This run uses the IHP SG13G2 PDK with a modified .lib file. The gates' delay, capacitance and power values were changed, so the results differ from those of the original IHP SG13G2. The other PDK files (.lef, .gds, wire RC) are unchanged.

<file path="config.mk">
export PLATFORM = ihp-sg13g2
export DESIGN_NAME = rns_compare_pipe
export DESIGN_NICKNAME = d
export VERILOG_FILES = /design/src/rtl/rns_pkg.sv /design/src/rtl/rns_partial_convert.sv /design/src/rtl/rns_compare_pipe.sv
export SDC_FILE = /design/constraint.sdc
export NUM_CORES = 1
export LEC_CHECK = 0
export ABC_AREA = 1
export BUFFER_PORTS_ARGS = -buffer_cell sg13g2_buf_1
export CAP_MARGIN = 20
export CORE_MARGIN = 35
export CORE_UTILIZATION = 66
export CTS_CLUSTER_DIAMETER = 30
export DETAILED_ROUTE_END_ITERATION = 10
export LIB_FILES = /design/modified/sg13g2_stdcell_typ_1p20V_25C.lib
export PLACE_DENSITY = 0.88
export SYNTH_ARGS = -nofsm -noshare
export SYNTH_HDL_FRONTEND = slang
export SYNTH_SLANG_ARGS = --single-unit
</file>
<file path="constraint.sdc">
create_clock -name clk_in -period 2.45 [get_ports clk_in]
set_input_delay 0.735 -clock clk_in [delete_from_list [all_inputs] [get_ports clk_in]]
set_output_delay 0.735 -clock clk_in [all_outputs]
set_load 0.02 [all_outputs]
</file>
<file path="src/rtl/rns_pkg.sv">
`default_nettype none
// ============================================================================
//  Module      : rns_pkg
//  Description : Shared helpers for the RNS comparator: conversion widths,
//                dynamic range M for the {2^N-1, 2^N, 2^N+1} moduli set,
//                and the one-hot compare-result encoding.
//  Revision    : 1.0 - initial release
// ============================================================================
package rns_pkg;

    // Width of the partial-conversion vectors (value modulo 2^(2N)-1)
    function automatic int rns_conv_w(input int n);
        return 2 * n;
    endfunction

    // Width of a fully reconstructed integer in [0, M)
    function automatic int rns_val_w(input int n);
        return 3 * n;
    endfunction

    // Dynamic range M = (2^N-1) * 2^N * (2^N+1); fits 64 bits for N <= 16
    function automatic logic [63:0] rns_m(input int n);
        logic [63:0] p;
        p = 64'd1 << n;
        return (p - 64'd1) * p * (p + 64'd1);
    endfunction

    // Signed threshold ceil(M/2); M is always even here
    function automatic logic [63:0] rns_half(input int n);
        return rns_m(n) >> 1;
    endfunction

    // Result encoding {lt, eq, gt}
    localparam logic [2:0] c_res_none = 3'b000;
    localparam logic [2:0] c_res_lt   = 3'b100;
    localparam logic [2:0] c_res_eq   = 3'b010;
    localparam logic [2:0] c_res_gt   = 3'b001;

endpackage
`default_nettype wire

</file>
<file path="src/rtl/rns_partial_convert.sv">
`default_nettype none
// ============================================================================
//  Module      : rns_partial_convert
//  Description : Combinational first step of residue-to-binary conversion.
//                Forms the upper part Y of X = x2 + 2^N * Y as a sum/carry
//                pair modulo 2^(2N)-1, using
//                Y = (2^(2N-1)+2^(N-1))*x1 - 2^N*x2
//                  + (2^(2N-1)+2^(N-1)-1)*x3   (mod 2^(2N)-1).
//                Multiplies by powers of two are rotations, negation is
//                bit inversion, and the carry-save tree wraps its carries.
//  Revision    : 1.0 - initial release
// ============================================================================
module rns_partial_convert
    import rns_pkg::*;
#(
    parameter int N = 3
)(
    input  logic [N-1:0]               i_x1,
    input  logic [N-1:0]               i_x2,
    input  logic [N:0]                 i_x3,
    output logic [rns_conv_w(N)-1:0]   o_sum,
    output logic [rns_conv_w(N)-1:0]   o_carry
);

    localparam int c_w = rns_conv_w(N);

    // Multiply by 2^k modulo 2^c_w - 1
    function automatic logic [c_w-1:0] rotl(input logic [c_w-1:0] v, input int k);
        return (v << k) | (v >> (c_w - k));
    endfunction

    // 3:2 compressor whose carry out of the MSB re-enters at the LSB
    function automatic logic [2*c_w-1:0] csa(input logic [c_w-1:0] x,
                                             input logic [c_w-1:0] y,
                                             input logic [c_w-1:0] z);
        logic [c_w-1:0] s;
        logic [c_w-1:0] m;
        s = x ^ y ^ z;
        m = (x & y) | (x & z) | (y & z);
        return {s, m[c_w-2:0], m[c_w-1]};
    endfunction

    logic [c_w-1:0] w_x1e, w_x2e, w_x3e;
    logic [c_w-1:0] w_t1, w_t2, w_t3, w_t4, w_t5, w_t6;
    logic [c_w-1:0] w_s1, w_c1, w_s2, w_c2, w_s3, w_c3;

    assign w_x1e = {{N{1'b0}}, i_x1};
    assign w_x2e = {{N{1'b0}}, i_x2};
    assign w_x3e = {{(N-1){1'b0}}, i_x3};

    // Weighted terms of the conversion
    assign w_t1 = rotl(w_x1e, c_w - 1);
    assign w_t2 = rotl(w_x1e, N - 1);
    assign w_t3 = rotl(w_x3e, c_w - 1);
    assign w_t4 = rotl(w_x3e, N - 1);
    assign w_t5 = ~w_x3e;
    assign w_t6 = ~rotl(w_x2e, N);

    // Six terms reduced to two
    assign {w_s1, w_c1}      = csa(w_t1, w_t2, w_t3);
    assign {w_s2, w_c2}      = csa(w_t4, w_t5, w_t6);
    assign {w_s3, w_c3}      = csa(w_s1, w_c1, w_s2);
    assign {o_sum, o_carry}  = csa(w_s3, w_c3, w_c2);

endmodule
`default_nettype wire

</file>
<file path="src/rtl/rns_compare_pipe.sv">
`default_nettype none
// ============================================================================
//  Module      : rns_compare_pipe
//  Description : Three-stage pipelined magnitude comparator for operands in
//                residue form over {2^N-1, 2^N, 2^N+1}, unsigned or signed,
//                with valid/ready flow control and illegal-residue detect.
//                S1: capture + partial conversion, S2: final conversion and
//                subtract/sign recognition, S3: registered decision.
//  Revision    : 1.0 - initial release
// ============================================================================
module rns_compare_pipe
    import rns_pkg::*;
#(
    parameter int N         = 3,
    parameter int SIGNED_EN = 1
)(
    input  logic         clk_in,
    input  logic         rst_in,
    input  logic         valid_in,
    output logic         ready_out,
    input  logic [N-1:0] a1_in,
    input  logic [N-1:0] b1_in,
    input  logic [N-1:0] a2_in,
    input  logic [N-1:0] b2_in,
    input  logic [N:0]   a3_in,
    input  logic [N:0]   b3_in,
    input  logic         mode_in,
    output logic         valid_out,
    input  logic         ready_in,
    output logic         res_le_out,
    output logic         res_eq_out,
    output logic         res_gr_out,
    output logic         err_out
);

    localparam int          c_w      = rns_conv_w(N);
    localparam int          c_vw     = rns_val_w(N);
    localparam logic [63:0] c_half   = rns_half(N);
    localparam logic [N:0]  c_m3_max = {1'b1, {N{1'b0}}};

    // End-around-carry add modulo 2^c_w - 1, all-ones folded to zero
    function automatic logic [c_w-1:0] eac_sum(input logic [c_w-1:0] s,
                                               input logic [c_w-1:0] c);
        logic [c_w:0]   t;
        logic [c_w-1:0] y;
        t = {1'b0, s} + {1'b0, c};
        y = t[c_w-1:0] + {{(c_w-1){1'b0}}, t[c_w]};
        return (&y) ? '0 : y;
    endfunction

    // ------------------------------------------------------------------
    // Flow control: every stage moves on the same enable
    // ------------------------------------------------------------------
    logic w_adv;
    logic r_v1, r_v2, r_v3;

    assign w_adv     = ~r_v3 | ready_in;
    assign ready_out = w_adv;

    // ------------------------------------------------------------------
    // Input side: normalisation, legality, equality short path, mode
    // ------------------------------------------------------------------
    logic [N-1:0]   w_a1n, w_b1n;
    logic           w_err_in, w_eq_in, w_mode;
    logic [c_w-1:0] w_sa, w_ca, w_sb, w_cb;

    assign w_a1n    = (&a1_in) ? '0 : a1_in;
    assign w_b1n    = (&b1_in) ? '0 : b1_in;
    assign w_err_in = (a3_in > c_m3_max) | (b3_in > c_m3_max);
    assign w_eq_in  = (w_a1n == w_b1n) && (a2_in == b2_in) && (a3_in == b3_in);

    generate
        if (SIGNED_EN != 0) begin : g_signed_mode
            assign w_mode = mode_in;
        end else begin : g_unsigned_mode
            assign w_mode = 1'b0;
        end
    endgenerate

    rns_partial_convert #(.N(N)) u_conv_a (
        .i_x1    (w_a1n),
        .i_x2    (a2_in),
        .i_x3    (a3_in),
        .o_sum   (w_sa),
        .o_carry (w_ca)
    );

    rns_partial_convert #(.N(N)) u_conv_b (
        .i_x1    (w_b1n),
        .i_x2    (b2_in),
        .i_x3    (b3_in),
        .o_sum   (w_sb),
        .o_carry (w_cb)
    );

    // ------------------------------------------------------------------
    // S1 registers
    // ------------------------------------------------------------------
    logic [c_w-1:0] r_sa1, r_ca1, r_sb1, r_cb1;
    logic [N-1:0]   r_a2_1, r_b2_1;
    logic           r_eq1, r_err1, r_mode1;

    // S1 valid bit
    always_ff @(posedge clk_in or posedge rst_in) begin
        if (rst_in) begin
            r_v1 <= 1'b0;
        end else if (w_adv) begin
            r_v1 <= valid_in;
        end
    end

    // S1 data: partial conversion vectors and side information
    always_ff @(posedge clk_in) begin
        if (w_adv) begin
            r_sa1   <= w_sa;
            r_ca1   <= w_ca;
            r_sb1   <= w_sb;
            r_cb1   <= w_cb;
            r_a2_1  <= a2_in;
            r_b2_1  <= b2_in;
            r_eq1   <= w_eq_in;
            r_err1  <= w_err_in;
            r_mode1 <= w_mode;
        end
    end

    // ------------------------------------------------------------------
    // S2 logic: resolve Y, rebuild X = {Y, x2}, subtract and sign detect
    // ------------------------------------------------------------------
    logic [c_w-1:0]  w_ya, w_yb;
    logic [c_vw-1:0] w_xa, w_xb;
    logic            w_ge, w_nega, w_negb;

    assign w_ya   = eac_sum(r_sa1, r_ca1);
    assign w_yb   = eac_sum(r_sb1, r_cb1);
    assign w_xa   = {w_ya, r_a2_1};
    assign w_xb   = {w_yb, r_b2_1};
    // Carry out of A - B: set when A >= B
    assign w_ge   = (w_xa >= w_xb);
    assign w_nega = ({{(64-c_vw){1'b0}}, w_xa} >= c_half);
    assign w_negb = ({{(64-c_vw){1'b0}}, w_xb} >= c_half);

    logic r_eq2, r_err2, r_mode2, r_ge2, r_nega2, r_negb2;

    // S2 valid bit
    always_ff @(posedge clk_in or posedge rst_in) begin
        if (rst_in) begin
            r_v2 <= 1'b0;
        end else if (w_adv) begin
            r_v2 <= r_v1;
        end
    end

    // S2 data: compare flags
    always_ff @(posedge clk_in) begin
        if (w_adv) begin
            r_eq2   <= r_eq1;
            r_err2  <= r_err1;
            r_mode2 <= r_mode1;
            r_ge2   <= w_ge;
            r_nega2 <= w_nega;
            r_negb2 <= w_negb;
        end
    end

    // ------------------------------------------------------------------
    // S3: final decision, forced to zero for bubbles and illegal input
    // ------------------------------------------------------------------
    logic [2:0] w_res;
    logic [2:0] r_res;
    logic       r_err3;

    // Decide lt/eq/gt; signs that differ settle a signed compare directly
    always_comb begin
        w_res = c_res_none;
        if (r_v2 && !r_err2) begin
            if (r_eq2) begin
                w_res = c_res_eq;
            end else if (r_mode2 && (r_nega2 != r_negb2)) begin
                w_res = r_nega2 ? c_res_lt : c_res_gt;
            end else begin
                w_res = r_ge2 ? c_res_gt : c_res_lt;
            end
        end
    end

    // S3 output registers
    always_ff @(posedge clk_in or posedge rst_in) begin
        if (rst_in) begin
            r_v3   <= 1'b0;
            r_res  <= c_res_none;
            r_err3 <= 1'b0;
        end else if (w_adv) begin
            r_v3   <= r_v2;
            r_res  <= w_res;
            r_err3 <= r_v2 & r_err2;
        end
    end

    assign valid_out  = r_v3;
    assign res_le_out = r_res[2];
    assign res_eq_out = r_res[1];
    assign res_gr_out = r_res[0];
    assign err_out    = r_err3;

endmodule
`default_nettype wire

</file>
<file path="ihp-sg13g2_excerpts/config.mk">
# Some lines of ihp-sg13g2/config.mk
# A value set with ?= is a default, which the design's own settings replace.
export DONT_USE_CELLS += \
sg13g2_lgcp_1 \
sg13g2_sighold \
sg13g2_slgcp_1 \
sg13g2_dfrbp_2
export IO_PLACER_V ?= Metal2
export IO_PLACER_H ?= Metal3
export MIN_ROUTING_LAYER    ?= Metal2
export MAX_ROUTING_LAYER    ?= Metal5
</file>
<file path="ihp-sg13g2_excerpts/tech.lef">
# Some lines of ihp-sg13g2/lef/sg13g2_tech.lef
LAYER Metal1
  TYPE ROUTING ;
  DIRECTION HORIZONTAL ;
  PITCH 0.42 ;
  WIDTH 0.16 ;
END Metal1
LAYER Metal2
  TYPE ROUTING ;
  DIRECTION VERTICAL ;
  PITCH 0.48 ;
  WIDTH 0.20 ;
END Metal2
LAYER Metal3
  TYPE ROUTING ;
  DIRECTION HORIZONTAL ;
  PITCH 0.42 ;
  WIDTH 0.20 ;
END Metal3
LAYER Metal4
  TYPE ROUTING ;
  DIRECTION VERTICAL ;
  PITCH 0.48 ;
  WIDTH 0.20 ;
END Metal4
LAYER Metal5
  TYPE ROUTING ;
  DIRECTION HORIZONTAL ;
  PITCH 0.42 ;
  WIDTH 0.20 ;
END Metal5
# Some lines of ihp-sg13g2/lef/sg13g2_stdcell.lef
SITE CoreSite
  CLASS CORE ;
  SIZE 0.48 BY 3.78 ;
END CoreSite
</file>
<file path="ihp-sg13g2_excerpts/setRC.tcl">
# Some lines of ihp-sg13g2/setRC.tcl
# Resistance in kohm and capacitance in pF, per um of wire. Final timing uses extracted values instead.
set_layer_rc -layer Metal2 -resistance 2.53519E-03 -capacitance 1.69121E-04
set_layer_rc -layer Metal3 -resistance 1.54329E-03 -capacitance 1.82832E-04
set_layer_rc -layer Metal4 -resistance 6.31424E-04 -capacitance 1.66454E-04
set_layer_rc -layer Metal5 -resistance 6.84051E-04 -capacitance 8.57431E-05
set_wire_rc -signal -resistance 2.07259E-03 -capacitance 1.73072E-04
set_wire_rc -clock -resistance 2.48603E-03 -capacitance 1.44812E-04
</file>
<file path="ihp-sg13g2_excerpts/modified/cells.lib">
/* Modified .lib (not the original IHP SG13G2 values) */
/* Excerpt of the modified library that the flow read. It holds, for a selection of cell families,
   the type with the most instances after synthesis (run 1). It also covers part of the worst setup
   path after layout (run 1). Delay tables are given for some arcs of that path, cut to the rows and
   columns near its slews and loads. The other tables are samples, cut to their first index points.
   Everything else is left out. */
/* /design/modified/sg13g2_stdcell_typ_1p20V_25C.lib (modified) */
library (sg13g2_stdcell_typ_1p20V_25C) {
  delay_model : table_lookup;
  capacitive_load_unit (1,pf);
  leakage_power_unit : "1pW";
  time_unit : "1ns";
  voltage_unit : "1V";
  input_threshold_pct_fall : 50;
  input_threshold_pct_rise : 50;
  nom_voltage : 1.2;
  output_threshold_pct_fall : 50;
  output_threshold_pct_rise : 50;
  slew_lower_threshold_pct_fall : 20;
  slew_lower_threshold_pct_rise : 20;
  slew_upper_threshold_pct_fall : 80;
  slew_upper_threshold_pct_rise : 80;
  power_lut_template (POWER_7x7ds1) {
    variable_1 : input_transition_time;
    variable_2 : total_output_net_capacitance;
  }
  lu_table_template (TIMING_DELAY_7x7ds1) {
    variable_1 : input_net_transition;
    variable_2 : total_output_net_capacitance;
  }
  power_lut_template (passive_POWER_7x1ds1) {
    variable_1 : input_transition_time;
  }
  cell (sg13g2_a21oi_1) {
    area : 9.072;
    cell_leakage_power : 217.506;
    pin (Y) {
      direction : "output";
      function : "!((A1*A2)+B1)";
      timing () {
        related_pin : "A1";
        timing_sense : negative_unate;
        timing_type : combinational;
        cell_rise (TIMING_DELAY_7x7ds1) {
          index_1 ("0.0186, 0.0966, 0.174");
          index_2 ("0.001, 0.0234");
          values ( \
            "0.0403428, 0.153685", \
            "0.0624771, 0.181599", \
            "0.0745935, 0.205069" \
          );
        }
      }
    }
    pin (A1) {
      direction : "input";
      capacitance : 0.00358656;
      rise_capacitance : 0.00355324;
      fall_capacitance : 0.00361988;
    }
    pin (A2) {
      direction : "input";
      capacitance : 0.00362889;
      rise_capacitance : 0.00368403;
      fall_capacitance : 0.00357376;
    }
    pin (B1) {
      direction : "input";
      capacitance : 0.00342517;
      rise_capacitance : 0.00350907;
      fall_capacitance : 0.00334127;
    }
  }
  cell (sg13g2_and2_1) {
    area : 9.072;
    cell_leakage_power : 236.689;
    pin (X) {
      direction : "output";
      function : "(A*B)";
      timing () {
        related_pin : "A";
        timing_sense : positive_unate;
        timing_type : combinational;
        cell_rise (TIMING_DELAY_7x7ds1) {
          index_1 ("0.0186, 0.0966");
          index_2 ("0.001, 0.0234, 0.039");
          values ( \
            "0.0570158, 0.116171, 0.153755", \
            "0.084699, 0.144691, 0.18221" \
          );
        }
      }
    }
    pin (A) {
      direction : "input";
      capacitance : 0.00233916;
      rise_capacitance : 0.00234082;
      fall_capacitance : 0.00233748;
    }
    pin (B) {
      direction : "input";
      capacitance : 0.00233323;
      rise_capacitance : 0.00238234;
      fall_capacitance : 0.00228412;
    }
  }
  cell (sg13g2_buf_1) {
    area : 7.2576;
    cell_leakage_power : 207.396;
    pin (X) {
      direction : "output";
      function : "A";
      timing () {
        related_pin : "A";
        timing_sense : positive_unate;
        timing_type : combinational;
        cell_fall (TIMING_DELAY_7x7ds1) {
          index_1 ("0.0186, 0.0966, 0.174, 0.3294");
          index_2 ("0.001, 0.0234, 0.039");
          values ( \
            "0.0574411, 0.117601, 0.155624", \
            "0.0931746, 0.154928, 0.193023", \
            "0.114909, 0.178176, 0.216389", \
            "0.14467, 0.212102, 0.250212" \
          );
        }
      }
    }
    pin (A) {
      direction : "input";
      capacitance : 0.00190125;
      rise_capacitance : 0.00192589;
      fall_capacitance : 0.0018766;
    }
  }
  cell (sg13g2_dfrbpq_1) {
    area : 48.9888;
    cell_leakage_power : 673.881;
    pin (Q) {
      direction : "output";
      function : "IQ";
      timing () {
        related_pin : "CLK";
        timing_sense : non_unate;
        timing_type : rising_edge;
        cell_rise (TIMING_DELAY_7x7ds1) {
          index_1 ("0.0186, 0.0966");
          index_2 ("0.001, 0.0234, 0.039");
          values ( \
            "0.19539, 0.276945, 0.33109", \
            "0.242354, 0.324627, 0.378918" \
          );
        }
      }
    }
    pin (CLK) {
      direction : "input";
      capacitance : 0.00299125;
      rise_capacitance : 0.0032069;
      fall_capacitance : 0.00273967;
      internal_power () {
        rise_power (passive_POWER_7x1ds1) {
          index_1 ("0.0186, 0.0966, 0.174");
          values ( \
            "0.0162388, 0.0156709, 0.0157097" \
          );
        }
      }
    }
    pin (D) {
      direction : "input";
      capacitance : 0.00153319;
      rise_capacitance : 0.00152229;
      fall_capacitance : 0.0015441;
    }
    pin (RESET_B) {
      direction : "input";
      capacitance : 0.00549359;
      rise_capacitance : 0.00550432;
      fall_capacitance : 0.00548465;
    }
    ff (IQ,IQN) {
      clear : "RESET_B'";
      clocked_on : "CLK";
      next_state : "D";
    }
  }
  cell (sg13g2_inv_1) {
    area : 5.4432;
    cell_leakage_power : 105.215;
    pin (Y) {
      direction : "output";
      function : "!(A)";
      timing () {
        related_pin : "A";
        timing_sense : negative_unate;
        timing_type : combinational;
        cell_rise (TIMING_DELAY_7x7ds1) {
          index_1 ("0.0186, 0.0966");
          index_2 ("0.001, 0.0234, 0.039");
          values ( \
            "0.0162461, 0.0670686, 0.101228", \
            "0.0314684, 0.100629, 0.13615" \
          );
        }
      }
    }
    pin (A) {
      direction : "input";
      capacitance : 0.00237998;
      rise_capacitance : 0.00242294;
      fall_capacitance : 0.00233704;
    }
  }
  cell (sg13g2_mux2_1) {
    area : 18.144;
    cell_leakage_power : 347.338;
    pin (X) {
      direction : "output";
      function : "(!S*A0)+(S*A1)";
      timing () {
        related_pin : "A0";
        timing_sense : positive_unate;
        timing_type : combinational;
        cell_rise (TIMING_DELAY_7x7ds1) {
          index_1 ("0.0186, 0.0966");
          index_2 ("0.001, 0.0234");
          values ( \
            "0.074652, 0.141382", \
            "0.108209, 0.175254" \
          );
        }
      }
    }
    pin (A0) {
      direction : "input";
      capacitance : 0.00330885;
      rise_capacitance : 0.00335938;
      fall_capacitance : 0.00325832;
    }
    pin (A1) {
      direction : "input";
      capacitance : 0.00343269;
      rise_capacitance : 0.00348301;
      fall_capacitance : 0.00338236;
    }
    pin (S) {
      direction : "input";
      capacitance : 0.00600987;
      rise_capacitance : 0.00606494;
      fall_capacitance : 0.0059548;
    }
  }
  cell (sg13g2_nand2_1) {
    area : 7.2576;
    cell_leakage_power : 117.806;
    pin (Y) {
      direction : "output";
      function : "!(A*B)";
      timing () {
        related_pin : "A";
        timing_sense : negative_unate;
        timing_type : combinational;
        cell_fall (TIMING_DELAY_7x7ds1) {
          index_1 ("0.0186, 0.0966, 0.174");
          index_2 ("0.0234, 0.039, 0.0648");
          values ( \
            "0.137798, 0.20855, 0.325374", \
            "0.183815, 0.255496, 0.372498", \
            "0.22333, 0.299911, 0.418924" \
          );
        }
      }
    }
    pin (A) {
      direction : "input";
      capacitance : 0.0023376;
      rise_capacitance : 0.00237139;
      fall_capacitance : 0.00230382;
    }
    pin (B) {
      direction : "input";
      capacitance : 0.00241228;
      rise_capacitance : 0.00250778;
      fall_capacitance : 0.00231676;
    }
  }
  cell (sg13g2_nor2_1) {
    area : 7.2576;
    cell_leakage_power : 119.41;
    pin (Y) {
      direction : "output";
      function : "!(A+B)";
      timing () {
        related_pin : "A";
        timing_sense : negative_unate;
        timing_type : combinational;
        cell_rise (TIMING_DELAY_7x7ds1) {
          index_1 ("0.0186, 0.0966, 0.174");
          index_2 ("0.001, 0.0234");
          values ( \
            "0.0302025, 0.1245", \
            "0.0472396, 0.146909", \
            "0.056497, 0.166461" \
          );
        }
      }
      internal_power () {
        related_pin : "B";
        rise_power (POWER_7x7ds1) {
          index_1 ("0.0186, 0.0966, 0.174");
          index_2 ("0.001, 0.0234");
          values ( \
            "0.00309172, 0.00367", \
            "0.00297626, 0.00331942", \
            "0.00318954, 0.0032888" \
          );
        }
      }
    }
    pin (A) {
      direction : "input";
      capacitance : 0.00294946;
      rise_capacitance : 0.00292181;
      fall_capacitance : 0.0029771;
    }
    pin (B) {
      direction : "input";
      capacitance : 0.00283149;
      rise_capacitance : 0.00290299;
      fall_capacitance : 0.00275998;
    }
  }
  cell (sg13g2_o21ai_1) {
    area : 9.072;
    cell_leakage_power : 126.64;
    pin (Y) {
      direction : "output";
      function : "!((A1+A2)*B1)";
      timing () {
        related_pin : "A1";
        timing_sense : negative_unate;
        timing_type : combinational;
        cell_rise (TIMING_DELAY_7x7ds1) {
          index_1 ("0.0186, 0.0966, 0.174");
          index_2 ("0.001, 0.0234, 0.039");
          values ( \
            "0.046789, 0.156539, 0.231689", \
            "0.0667438, 0.179222, 0.25457", \
            "0.0797188, 0.198635, 0.274259" \
          );
        }
      }
    }
    pin (A1) {
      direction : "input";
      capacitance : 0.00273096;
      rise_capacitance : 0.00280599;
      fall_capacitance : 0.00265593;
    }
    pin (A2) {
      direction : "input";
      capacitance : 0.00270589;
      rise_capacitance : 0.00285731;
      fall_capacitance : 0.00255446;
    }
    pin (B1) {
      direction : "input";
      capacitance : 0.0025998;
      rise_capacitance : 0.00267269;
      fall_capacitance : 0.00252691;
    }
  }
  cell (sg13g2_or2_1) {
    area : 9.072;
    cell_leakage_power : 166.598;
    pin (X) {
      direction : "output";
      function : "(A+B)";
      timing () {
        related_pin : "A";
        timing_sense : positive_unate;
        timing_type : combinational;
        cell_rise (TIMING_DELAY_7x7ds1) {
          index_1 ("0.0186, 0.0966, 0.174");
          index_2 ("0.001, 0.0234");
          values ( \
            "0.038893, 0.0844153", \
            "0.064536, 0.110419", \
            "0.0810729, 0.127556" \
          );
        }
      }
    }
    pin (A) {
      direction : "input";
      capacitance : 0.00199969;
      rise_capacitance : 0.00199203;
      fall_capacitance : 0.00200733;
    }
    pin (B) {
      direction : "input";
      capacitance : 0.00186067;
      rise_capacitance : 0.00190266;
      fall_capacitance : 0.00181867;
    }
  }
  cell (sg13g2_tiehi) {
    area : 7.2576;
    cell_leakage_power : 76.6473;
    pin (L_HI) {
      direction : "output";
      function : "1";
    }
  }
  cell (sg13g2_xnor2_1) {
    area : 14.5152;
    cell_leakage_power : 266.831;
    pin (Y) {
      direction : "output";
      function : "!(A^B)";
      timing () {
        related_pin : "A";
        timing_sense : non_unate;
        timing_type : combinational;
        cell_rise (TIMING_DELAY_7x7ds1) {
          index_1 ("0.0186, 0.0966, 0.174");
          index_2 ("0.001, 0.0234, 0.039");
          values ( \
            "0.0571159, 0.195736, 0.290164", \
            "0.0860347, 0.229512, 0.324323", \
            "0.104, 0.258685, 0.354315" \
          );
        }
      }
      internal_power () {
        related_pin : "B";
        rise_power (POWER_7x7ds1) {
          index_1 ("0.0186, 0.0966");
          index_2 ("0.001, 0.0234, 0.039");
          values ( \
            "0.0144775, 0.0144173, 0.0140889", \
            "0.0138638, 0.0141507, 0.014081" \
          );
        }
      }
    }
    pin (A) {
      direction : "input";
      capacitance : 0.00584666;
      rise_capacitance : 0.00588118;
      fall_capacitance : 0.00581214;
    }
    pin (B) {
      direction : "input";
      capacitance : 0.00529184;
      rise_capacitance : 0.00531399;
      fall_capacitance : 0.00526969;
    }
  }
}
</file>
# results with the modified .lib
### The excerpt's cells in the synthesized netlist (run 1)

Instances and area
* nor2_1: number 100, total area 725.8 µm²
* inv_1: number 82, total area 446.3 µm²
* nand2_1: number 57, total area 413.7 µm²
* o21ai_1: number 55, total area 499.0 µm²
* dfrbpq_1: number 46, total area 2253.5 µm²
* xnor2_1: number 38, total area 551.6 µm²
* a21oi_1: number 19, total area 172.4 µm²
* buf_1: number 14, total area 101.6 µm²
* mux2_1: number 4, total area 72.6 µm²
* or2_1: number 3, total area 27.2 µm²
* and2_1: number 2, total area 18.1 µm²
* tiehi: number 1, total area 7.3 µm²
* types not in the excerpt (18): number 110, total area 1248.0 µm²
* all cells: number 531, total area 6537.0 µm²

### Slew, load and delay along the final worst setup path (run 1)

With extracted wires. A load is pins plus wire; the timer also models wire resistance, so a delay can differ from the table's value at that load.

* path type: in2out
* arrival at the input port: 0.7350 ns

Arcs
* buf_1: timing arc A -> X, edges fall -> fall, wire delay to the input 0.0001 ns, input slew 0.0001 ns, load capacitance 0.0027 pF, arc delay 0.0534 ns, arrival at the output 0.7884 ns
* inv_1: timing arc A -> Y, edges fall -> rise, wire delay to the input 0.0000 ns, input slew 0.0197 ns, load capacitance 0.0038 pF, arc delay 0.0228 ns, arrival at the output 0.8112 ns
* nand2_1: timing arc A -> Y, edges rise -> fall, wire delay to the input 0.0000 ns, input slew 0.0181 ns, load capacitance 0.0325 pF, arc delay 0.1783 ns, arrival at the output 0.9895 ns
* buf_1: timing arc A -> X, edges fall -> fall, wire delay to the input 0.0003 ns, input slew 0.2106 ns, load capacitance 0.0242 pF, arc delay 0.1879 ns, arrival at the output 1.1777 ns

* arrival time: 1.1782 ns
* data required time: 1.7150 ns
* slack: 0.5368 ns

# results with the modified .lib
==> results of run 1 <==
[area by class of cell]
class	count	area, um2
repair buffers	42	305
fillers	456	2230
multi-input cells	381	3670
tie cells	39	283
clock buffers	11	160
inverters	88	490
flip-flops and latches	46	2250
[logic make-up after synthesis]
family          Yosys count  synth area share (%)
compound gates           85                  12.2
xor+xnor                 51                  11.3
buf+inv                 103                  9.27
flops                    46                  34.5
mux                       4                  1.11
other cells               1                 0.111
simple gates            241                  31.5
[metal layers]
| metal | global-route usage, % | vias to the layer above |
|---|---|---|
| Metal5 | 0 | - |
| Metal4 | 0.107 | 0 |
| Metal3 | 8.83 | 100 |
| Metal2 | 13.2 | 1363 |
| Metal1 | - | 1794 |
[per-stage QoR]
step | total power (uW) | hold WS, ns
2_1_floorplan | 3750 | 0.295
3_3_place_gp | 3960 | 0.308
3_5_place_dp | 4030 | 0.311
4_1_cts | 4460 | 0.332
5_1_grt | 4700 | 0.343
6_report | 4450 | 0.328
[worst register-to-register path: cells and delay by family (launching register included)]
kind | cells | stage delay [ns]
and+or+nand+nor | 20 | 0.89
DFF | 1 | 0.27
xor gates and xnor gates | 1 | 0.16
AOI/OAI and AO/OA | 1 | 0.14
buffers and inverters | 2 | 0.08
[flip-flops by register name (all words and copies together), names as in the netlist, 3 cells and up]
name,flops
r_sb1,6
r_ca1,6
r_cb1,6
r_b2_1,3
r_sa1,6
r_a2_1,3
r_res,3
[path summary, 6_finish.rpt]
kind / start / endpoint / cells after the start / slack (ns)
worst max register to register: r_sa1[2] / r_ge2 / 24 / 0.79
worst max-delay path: ready_in / ready_out / 4 / 0.54
worst min register to register: r_nega2 / r_nega2 / 2 / 0.33
min in group asynchronous: rst_in / r_res[1] / 2 / 0.86
max in group asynchronous: rst_in / r_res[2] / 2 / 1.57
worst min-delay path: r_nega2 / r_nega2 / 2 / 0.33
[cells in the final DEF, fill, tap and decap left out, drive strengths merged]
cell type,instances
mux2,4
xnor2,38
nor4,9
a21o,2
nand3,4
dfrbpq,46
or2,3
a22oi,8
xor2,13
tiehi,39
and2,3
inv,88
a21oi,19
o21ai,55
a221oi,1
nand2,61
nand2b,5
nor3,9
buf,53
nor2,108
nor2b,39
[power by group through the flow]
stage	registers, uW	logic, uW	clock network, uW
final	1990	2040	427
after global placement	2000	1970	0
after floorplan	1990	1750	0
after detailed placement	2010	2030	0
after global routing	2000	2230	469
after CTS	1990	2040	441
==> flow_metrics.tcl, run 1 <==
set metrics [dict create \
    start_util_pct 69.6 \
    n_antenna_cell 0 \
    grt_max_degree 9 \
    cts-resized-gates 0 \
    overflow 0 \
    areaGrowthSynthToFinish_pct 9.55 \
    syn_inst 531 \
    dieArea_um2 28700 \
    cp.required_ns 1.71 \
    rows 25 \
    taps 0 \
    p_sw_uw 1120 \
    critPathCaptureType "output port" \
    maxCapViolations 0 \
    skew_ns 0.00278 \
    wl_metal2_mm 5.73 \
    synthDistinctLibCells 30 \
    gp_congestion 0.522 \
    h-tree-depth 3 \
    rsz0062_at_grt "no" \
    synth_seq_area_share_pct 34.5 \
    route.detailed.drc 0 \
    place_area_um2 7000 \
    drv_fanout 0 \
    ys.flop_type "dfrbpq_1" \
    chipWidth_um 170 \
    path_class "in -> out" \
    period_minus_slack_ns 1.91 \
    hold_path.class "reg -> reg" \
    cts_tree "done" \
    die_h_um 170 \
    num_vias 3257 \
    synth_area_um2 6540 \
    clockBufferDepth 2 \
    synth_seq_cells 46 \
    wl_per_cell_um 18.7 \
    crit_chain "buf_1 -> inv_1 -> nand2_1 -> buf_1" \
    cts_hold_buf 0 \
    root_buffer "buf_4" \
    core_area_um2 9390 \
    swShare_pct 25.2 \
    status "complete, no violations" \
    pwr_density_cell_nw_per_um2 621 \
    place_ws_ns 0.481 \
    critPathLaunchType "input pin" \
    worstPathArrival_ns 1.18 \
    synth_most_common_cell "nor2_1" \
    numCtsBuffers 9 \
    avgSynthCellArea_um2 12.3 \
    insertion_delay_ns 0.24 \
    nets 632 \
    synth_area_leader_cell "dfrbpq_1" \
    ys_top_cells_by_area "dfrbpq_1, nor2_1, xnor2_1" \
    seq_power_share_pct 44.6 \
    dr_wl_metal4_um 581 \
    crit_family "buffers and inverters" \
    stdcell_count 607 \
    finalSetupViolCount 0 \
    port_buffers 30 \
    cts_setup_buffers 0 \
    power.leakage_uw 0.236 \
    cp_slowest_cell "buf_1" \
    grt_util_all_layers_pct 5.43 \
    netlist.area_leader.share_pct 34.5 \
    drt-initial-drc-count 159 \
    via_per_inst 5.37 \
    maxSlewHeadroom_pct 90.0 \
    fmax_ghz 0.523 \
    peakVddDrop_mv 5.86 \
    grt_pass1_vias 3270 \
    layout-drive-gt1-share_pct 8.73 \
    stdcell_area_um2 7160 \
    worst-path-buf-inv 3 \
    yosys-top-cells-count "nor2_1, inv_1, nand2_1, o21ai_1, dfrbpq_1" \
    combPwrFrac_pct 45.8 \
    wl_mm 11.4 \
    path_clk_slew_ns 0.05 \
    critPathMostFrequentCell "buf_1" \
    dp_cells 596 \
    period_share_pct 78.1 \
    intPower_uw 3330 \
    metal3_length_mm 5.05 \
    postLayoutCoreUtil_pct 76.3 \
    grt_pass1_wl_mm 18.7 \
    io_pins 31 \
    layout_setup_ws_ns 0.537 \
    drtAntennaViolNets 0 \
    highest_layer "Metal4" \
    cts_sinks 46 \
    dp_hpwl_mm 9.69 \
    antenna_found_initial 0 \
    p_clk_share_pct 9.6 \
    yosys_warnings 1 \
    hold_violations 0 \
    crit_fanout 7 \
    worst_pin_slew_ns 0.250 \
    slowest_delay_ns 0.19 \
    first_pass_iters 4 \
    tns_ns 0 \
    finalMaxSlewViolations 0 \
]
No activity file was read; power rests on OpenSTA's default activity.
==> run 2, diff against run 1 <==
CORE_UTILIZATION = 55   (was 66)
PLACE_DENSITY = 0.78   (was 0.88)
clock period = 1.75 ns   (was 2.45 ns; I/O delays follow)
# results with the modified .lib
==> flow_metrics.tcl, run 2 (same netlist as run 1, synthesis figures left out) <==
set metrics [dict create \
    pwr_density_cell_nw_per_um2 868 \
    stdcell_count 621 \
    wl_per_cell_um 17.6 \
    cts_hold_buf 0 \
    cts_tree "done" \
    core_area_um2 11500 \
    areaGrowthSynthToFinish_pct 11.9 \
    grt_pass1_wl_mm 17.6 \
    drtAntennaViolNets 0 \
    overflow 0 \
    route.detailed.drc 0 \
    io_pins 31 \
    maxSlewHeadroom_pct 89.2 \
    multi_input_area_um2 3700 \
    p_sw_uw 1590 \
    path_clk_slew_ns 0.05 \
    final_cell_mix "nor2_1, inv_1, nand2_1" \
    power_uw 6350 \
    worst_pin_slew_ns 0.270 \
    path_class "reg -> reg" \
    antenna_found_initial 0 \
    hold_violations 0 \
    finalSetupViolCount 0 \
    cts_sinks 46 \
    drt-initial-drc-count 168 \
    gp_congestion 0.523 \
    period_minus_slack_ns 1.66 \
    critPathCaptureType "flip-flop" \
    intPower_uw 4760 \
    dieArea_um2 32000 \
    dr_wl_metal4_um 252 \
    nFillCells 642 \
    dp_cells 600 \
    status "complete, no violations" \
    worstPathArrival_ns 1.77 \
    combPwrFrac_pct 46.4 \
    n_antenna_cell 0 \
    h-tree-depth 3 \
    grt_pass1_vias 3107 \
    via_per_inst 5.19 \
    root_buffer "buf_4" \
    maxCapViolations 0 \
    wl_metal2_mm 5.83 \
    rows 28 \
    insertion_delay_ns 0.24 \
    fmax_ghz 0.603 \
    clockBufferDepth 2 \
    num_vias 3226 \
    dp_hpwl_mm 9.18 \
    port_buffers 30 \
    drv_fanout 0 \
    layout-drive-gt1-share_pct 11.6 \
    power.leakage_uw 0.397 \
    wl_mm 10.9 \
    peakVddDrop_mv 8.09 \
    grt_max_degree 9 \
    taps 0 \
    seq_power_share_pct 44.1 \
    finalMaxSlewViolations 0 \
    hold_path.class "reg -> reg" \
    crit_fanout 4 \
    cp.required_ns 1.86 \
    chipWidth_um 179 \
    start_util_pct 56.7 \
    skew_ns 0.00593 \
    grt_util_all_layers_pct 4.67 \
    period_share_pct 94.7 \
    regArea_um2 2270 \
    final_common_cell "nor2_1" \
    nets 646 \
    numCtsBuffers 9 \
    swShare_pct 25.0 \
    first_pass_iters 4 \
    metal3_length_mm 4.86 \
    die_h_um 179 \
    critPathLaunchType "flip-flop" \
    p_clk_share_pct 9.5 \
]
-- run 2: changes by cell type in the layout (fill, tap and decap cells not counted), sizes merged --
cell	previous run	this run
buf	53	67
-- run 2: repair_timing --
item	CTS	global route
setup buffers	0	10
setup endpoints to repair	0	1
resized for setup	0	16
-- run 2: layout make-up --
type | instances | area share, %
Tie cell | 39 | 3.87
Timing Repair Buffer | 56 | 5.66
Sequential cell | 46 | 31.1
Multi-Input combinational cell | 381 | 50.5
Clock buffer | 11 | 2.18
Inverter | 88 | 6.70
-- run 2: path summary, 6_finish.rpt --
path	start	depth (start not counted)	slack [ns]	to
max	r_sa1[2]	23	0.09	r_ge2
min	r_b2_1[0]	2	0.33	r_b2_1[0]
max reg2reg	r_sa1[2]	23	0.09	r_ge2
min reg2reg	r_b2_1[0]	2	0.33	r_b2_1[0]
max in group asynchronous	rst_in	2	1.09	r_res[2]
min in group asynchronous	rst_in	2	0.63	err_out
-- run 2: per-layer routing --
| metal | vias to the layer above | part of all wire, % | global-route usage, % |
|---|---|---|---|
| Metal2 | 1357 | 53 | 11.4 |
| Metal4 | 0 | 2.3 | 0 |
| Metal5 | - | 0 | 0 |
| Metal1 | 1819 | - | - |
| Metal3 | 50 | 44 | 7.65 |
-- run 2: power groups by stage --
stage | sequential, uW | clock (uW) | combinational (uW)
global placement | 2800 | 0 | 2760
CTS | 2780 | 619 | 2840
floorplan | 2790 | 0 | 2450
detailed placement | 2810 | 0 | 2830
finish | 2800 | 604 | 2940
global route | 2820 | 659 | 3200
-- run 2: critical path, cell delays in order, from the launching register on --
cell	delay (ns)
dfrbpq_1	0.26
xnor2_1	0.13
nor2_2	0.05
nor2b_2	0.06
nor2b_2	0.03
nor2_2	0.05
nor2b_2	0.02
nor2_2	0.05
nor2b_2	0.03
o21ai_1	0.14
buf_2	0.13
nor4_2	0.03
or2_1	0.09
nor3_2	0.12
nor2b_1	0.05
inv_1	0.03
nor2b_1	0.02
nor2_2	0.03
nor2b_2	0.07
nor2b_2	0.02
nor2b_2	0.03
nor2b_2	0.02
nor2b_2	0.03
nor2b_2	0.02
-- run 2: stage by stage --
| step | hold WS (ns) | setup slack (ns) | setup TNS [ns] | utilization (%) | cell area [um2] |
|---|---|---|---|---|---|
| CTS | 0.331 | 0.0910 | 0 | 62.4 | 7200 |
| global route | 0.345 | -0.00871 | -0.00871 | 63.4 | 7310 |
| finish | 0.328 | 0.0925 | 0 | 63.4 | 7310 |
| detailed placement | 0.312 | 0.0624 | 0 | 61.0 | 7040 |
| floorplan | 0.295 | 0.201 | 0 | - | 6810 |
| global placement | 0.307 | 0.112 | 0 | 61.0 | 7040 |
==> run 3, diff against run 2 <==
==> constraint.sdc (replaced) <==
create_clock -name clk_in -period 1.75 [get_ports clk_in]
set_input_delay 0.35 -clock clk_in [delete_from_list [all_inputs] [get_ports clk_in]]
set_output_delay 0.35 -clock clk_in [all_outputs]
set_load 0.05 [all_outputs]
# results with the modified .lib
==> flow_metrics.tcl, run 3 (same netlist as run 1, synthesis figures left out) <==
set metrics [dict create \
    start_util_pct 56.7 \
    maxCapViolations 0 \
    skew_ns 0.00427 \
    die_h_um 179 \
    endpoint "r_ge2" \
    num_vias 3212 \
    fmax_ghz 0.606 \
    n_antenna_cell 0 \
    wl_per_cell_um 18.0 \
    port_buffers 30 \
    final_cell_mix "nor2_1, inv_1, nand2_1" \
    first_pass_iters 4 \
    core_area_um2 11500 \
    h-tree-depth 3 \
    chipWidth_um 179 \
    multi_input_area_um2 3690 \
    nets 641 \
    numCtsBuffers 9 \
    overflow 0 \
    cp-startpoint "r_ca1[2]" \
    grt_max_degree 9 \
    io_pins 31 \
    rows 28 \
    hold_path.class "in -> reg" \
    dieArea_um2 32000 \
    grt_util_all_layers_pct 4.81 \
    via_per_inst 5.21 \
    crit_fanout 4 \
    rsz0062_at_grt "yes" \
    power.leakage_uw 0.405 \
    finalMaxSlewViolations 0 \
    period_minus_slack_ns 1.65 \
    clockBufferDepth 2 \
    critPathLaunchType "flip-flop" \
    peakVddDrop_mv 11.9 \
    cts_tree "done" \
    layout_setup_ws_ns 0.0993 \
    dp_hpwl_mm 9.33 \
    whs_ns 0.300 \
    cp.required_ns 1.87 \
    drtAntennaViolNets 0 \
    finalSetupViolCount 0 \
    route.detailed.drc 0 \
    taps 0 \
    r2r_end "r_ge2" \
    hold_violations 0 \
    worst_pin_slew_ns 0.284 \
    areaGrowthSynthToFinish_pct 11.2 \
    root_buffer "buf_4" \
    critPathCaptureType "flip-flop" \
    r2r_slack_ns 0.1 \
    min_from "mode_in" \
    grt_pass1_wl_mm 18.3 \
    gp_congestion 0.523 \
    insertion_delay_ns 0.25 \
    postLayoutCoreUtil_pct 63.0 \
    reg2regPathDepth 22 \
    place_ws_ns 0.116 \
    antenna_found_initial 0 \
    path_clk_slew_ns 0.05 \
    worstPathArrival_ns 1.77 \
    final_common_cell "nor2_1" \
    cts_hold_buf 0 \
    pwr_density_cell_nw_per_um2 873 \
    path_class "reg -> reg" \
    layout-drive-gt1-share_pct 11.2 \
    period_share_pct 94.3 \
    wl_mm 11.1 \
    cts_sinks 46 \
    maxSlewHeadroom_pct 88.7 \
    regArea_um2 2280 \
    grt_pass1_vias 3277 \
    status "complete, no violations" \
    drv_fanout 0 \
    drt-initial-drc-count 153 \
    nFillCells 624 \
    rr_startpoint "r_ca1[2]" \
]
-- run 3: cell types whose count changed in the layout (fill, tap and decap cells not counted) --
cell | previous run | this run
buf_1 | 52 | 51
buf_2 | 4 | 0
dfrbpq_1 | 36 | 34
dfrbpq_2 | 10 | 12
inv_1 | 82 | 81
inv_2 | 6 | 7
nand2_1 | 57 | 56
nand2_2 | 4 | 5
nor2_1 | 96 | 99
nor2_2 | 12 | 9
-- run 3: cell type report --
class / count / share of cell area (%)
clock buffers: 11 / 2.20
inverters: 88 / 6.76
multi-input cells: 381 / 50.7
flip-flops and latches: 46 / 31.3
tie cells: 39 / 3.89
repair buffers: 51 / 5.09
-- run 3: metrics by stage --
| stage | cell area, um2 | instances | total power (uW) | setup TNS, ns |
|---|---|---|---|---|
| CTS | 7200 | 612 | 6280 | 0 |
| finish | 7270 | 616 | 6350 | 0 |
| floorplan | 6810 | 569 | 5280 | 0 |
| global placement | 7040 | 601 | 5590 | 0 |
| detailed placement | 7040 | 601 | 5690 | 0 |
| global route | 7270 | 616 | 6680 | -0.0128 |
-- run 3: power by group --
part | internal (uW) | switching, uW
clock | 375 | 229
combinational | 1650 | 1290
sequential | 2690 | 115
-- run 3: routing by layer --
layer | wire length [um] | vias to the layer above | global-route usage, %
Metal1 | - | 1810 | -
Metal4 | 205 | 0 | 0.0558
Metal3 | 4780 | 47 | 7.75
Metal5 | 0 | - | 0
Metal2 | 6110 | 1355 | 11.9
-- run 3: what timing repair did --
action                                  CTS  global route
endpoints found under the setup margin    0             1
setup buffers                             0             4
hold endpoints to repair                  0             0
resized for setup                         0            16
-- run 3: worst min-delay path by stage --
stage | endpoint | cells after the start
after floorplan | r_nega2 | 2
after CTS | r_mode1 | 2
final | r_mode1 | 2
after detailed placement | r_nega2 | 2
after global routing | r_mode1 | 2
after global placement | r_b2_1[0] | 2
-- run 3: critical path, cell delays in order, from the launching register on --
cell	delay [ns]
dfrbpq_2	0.25
xnor2_1	0.13
nor2_1	0.05
nor2b_2	0.05
nor2b_2	0.03
nor2_2	0.05
nor2b_2	0.03
nor2_2	0.05
nor2b_2	0.03
o21ai_1	0.16
inv_2	0.06
nor4_2	0.10
nand2_2	0.09
nor3_2	0.10
nor2_1	0.04
nor2b_1	0.06
nor2_2	0.04
nor2b_2	0.07
nor2b_2	0.02
nor2b_2	0.03
nor2b_2	0.02
nor2b_2	0.04
nor2b_2	0.02
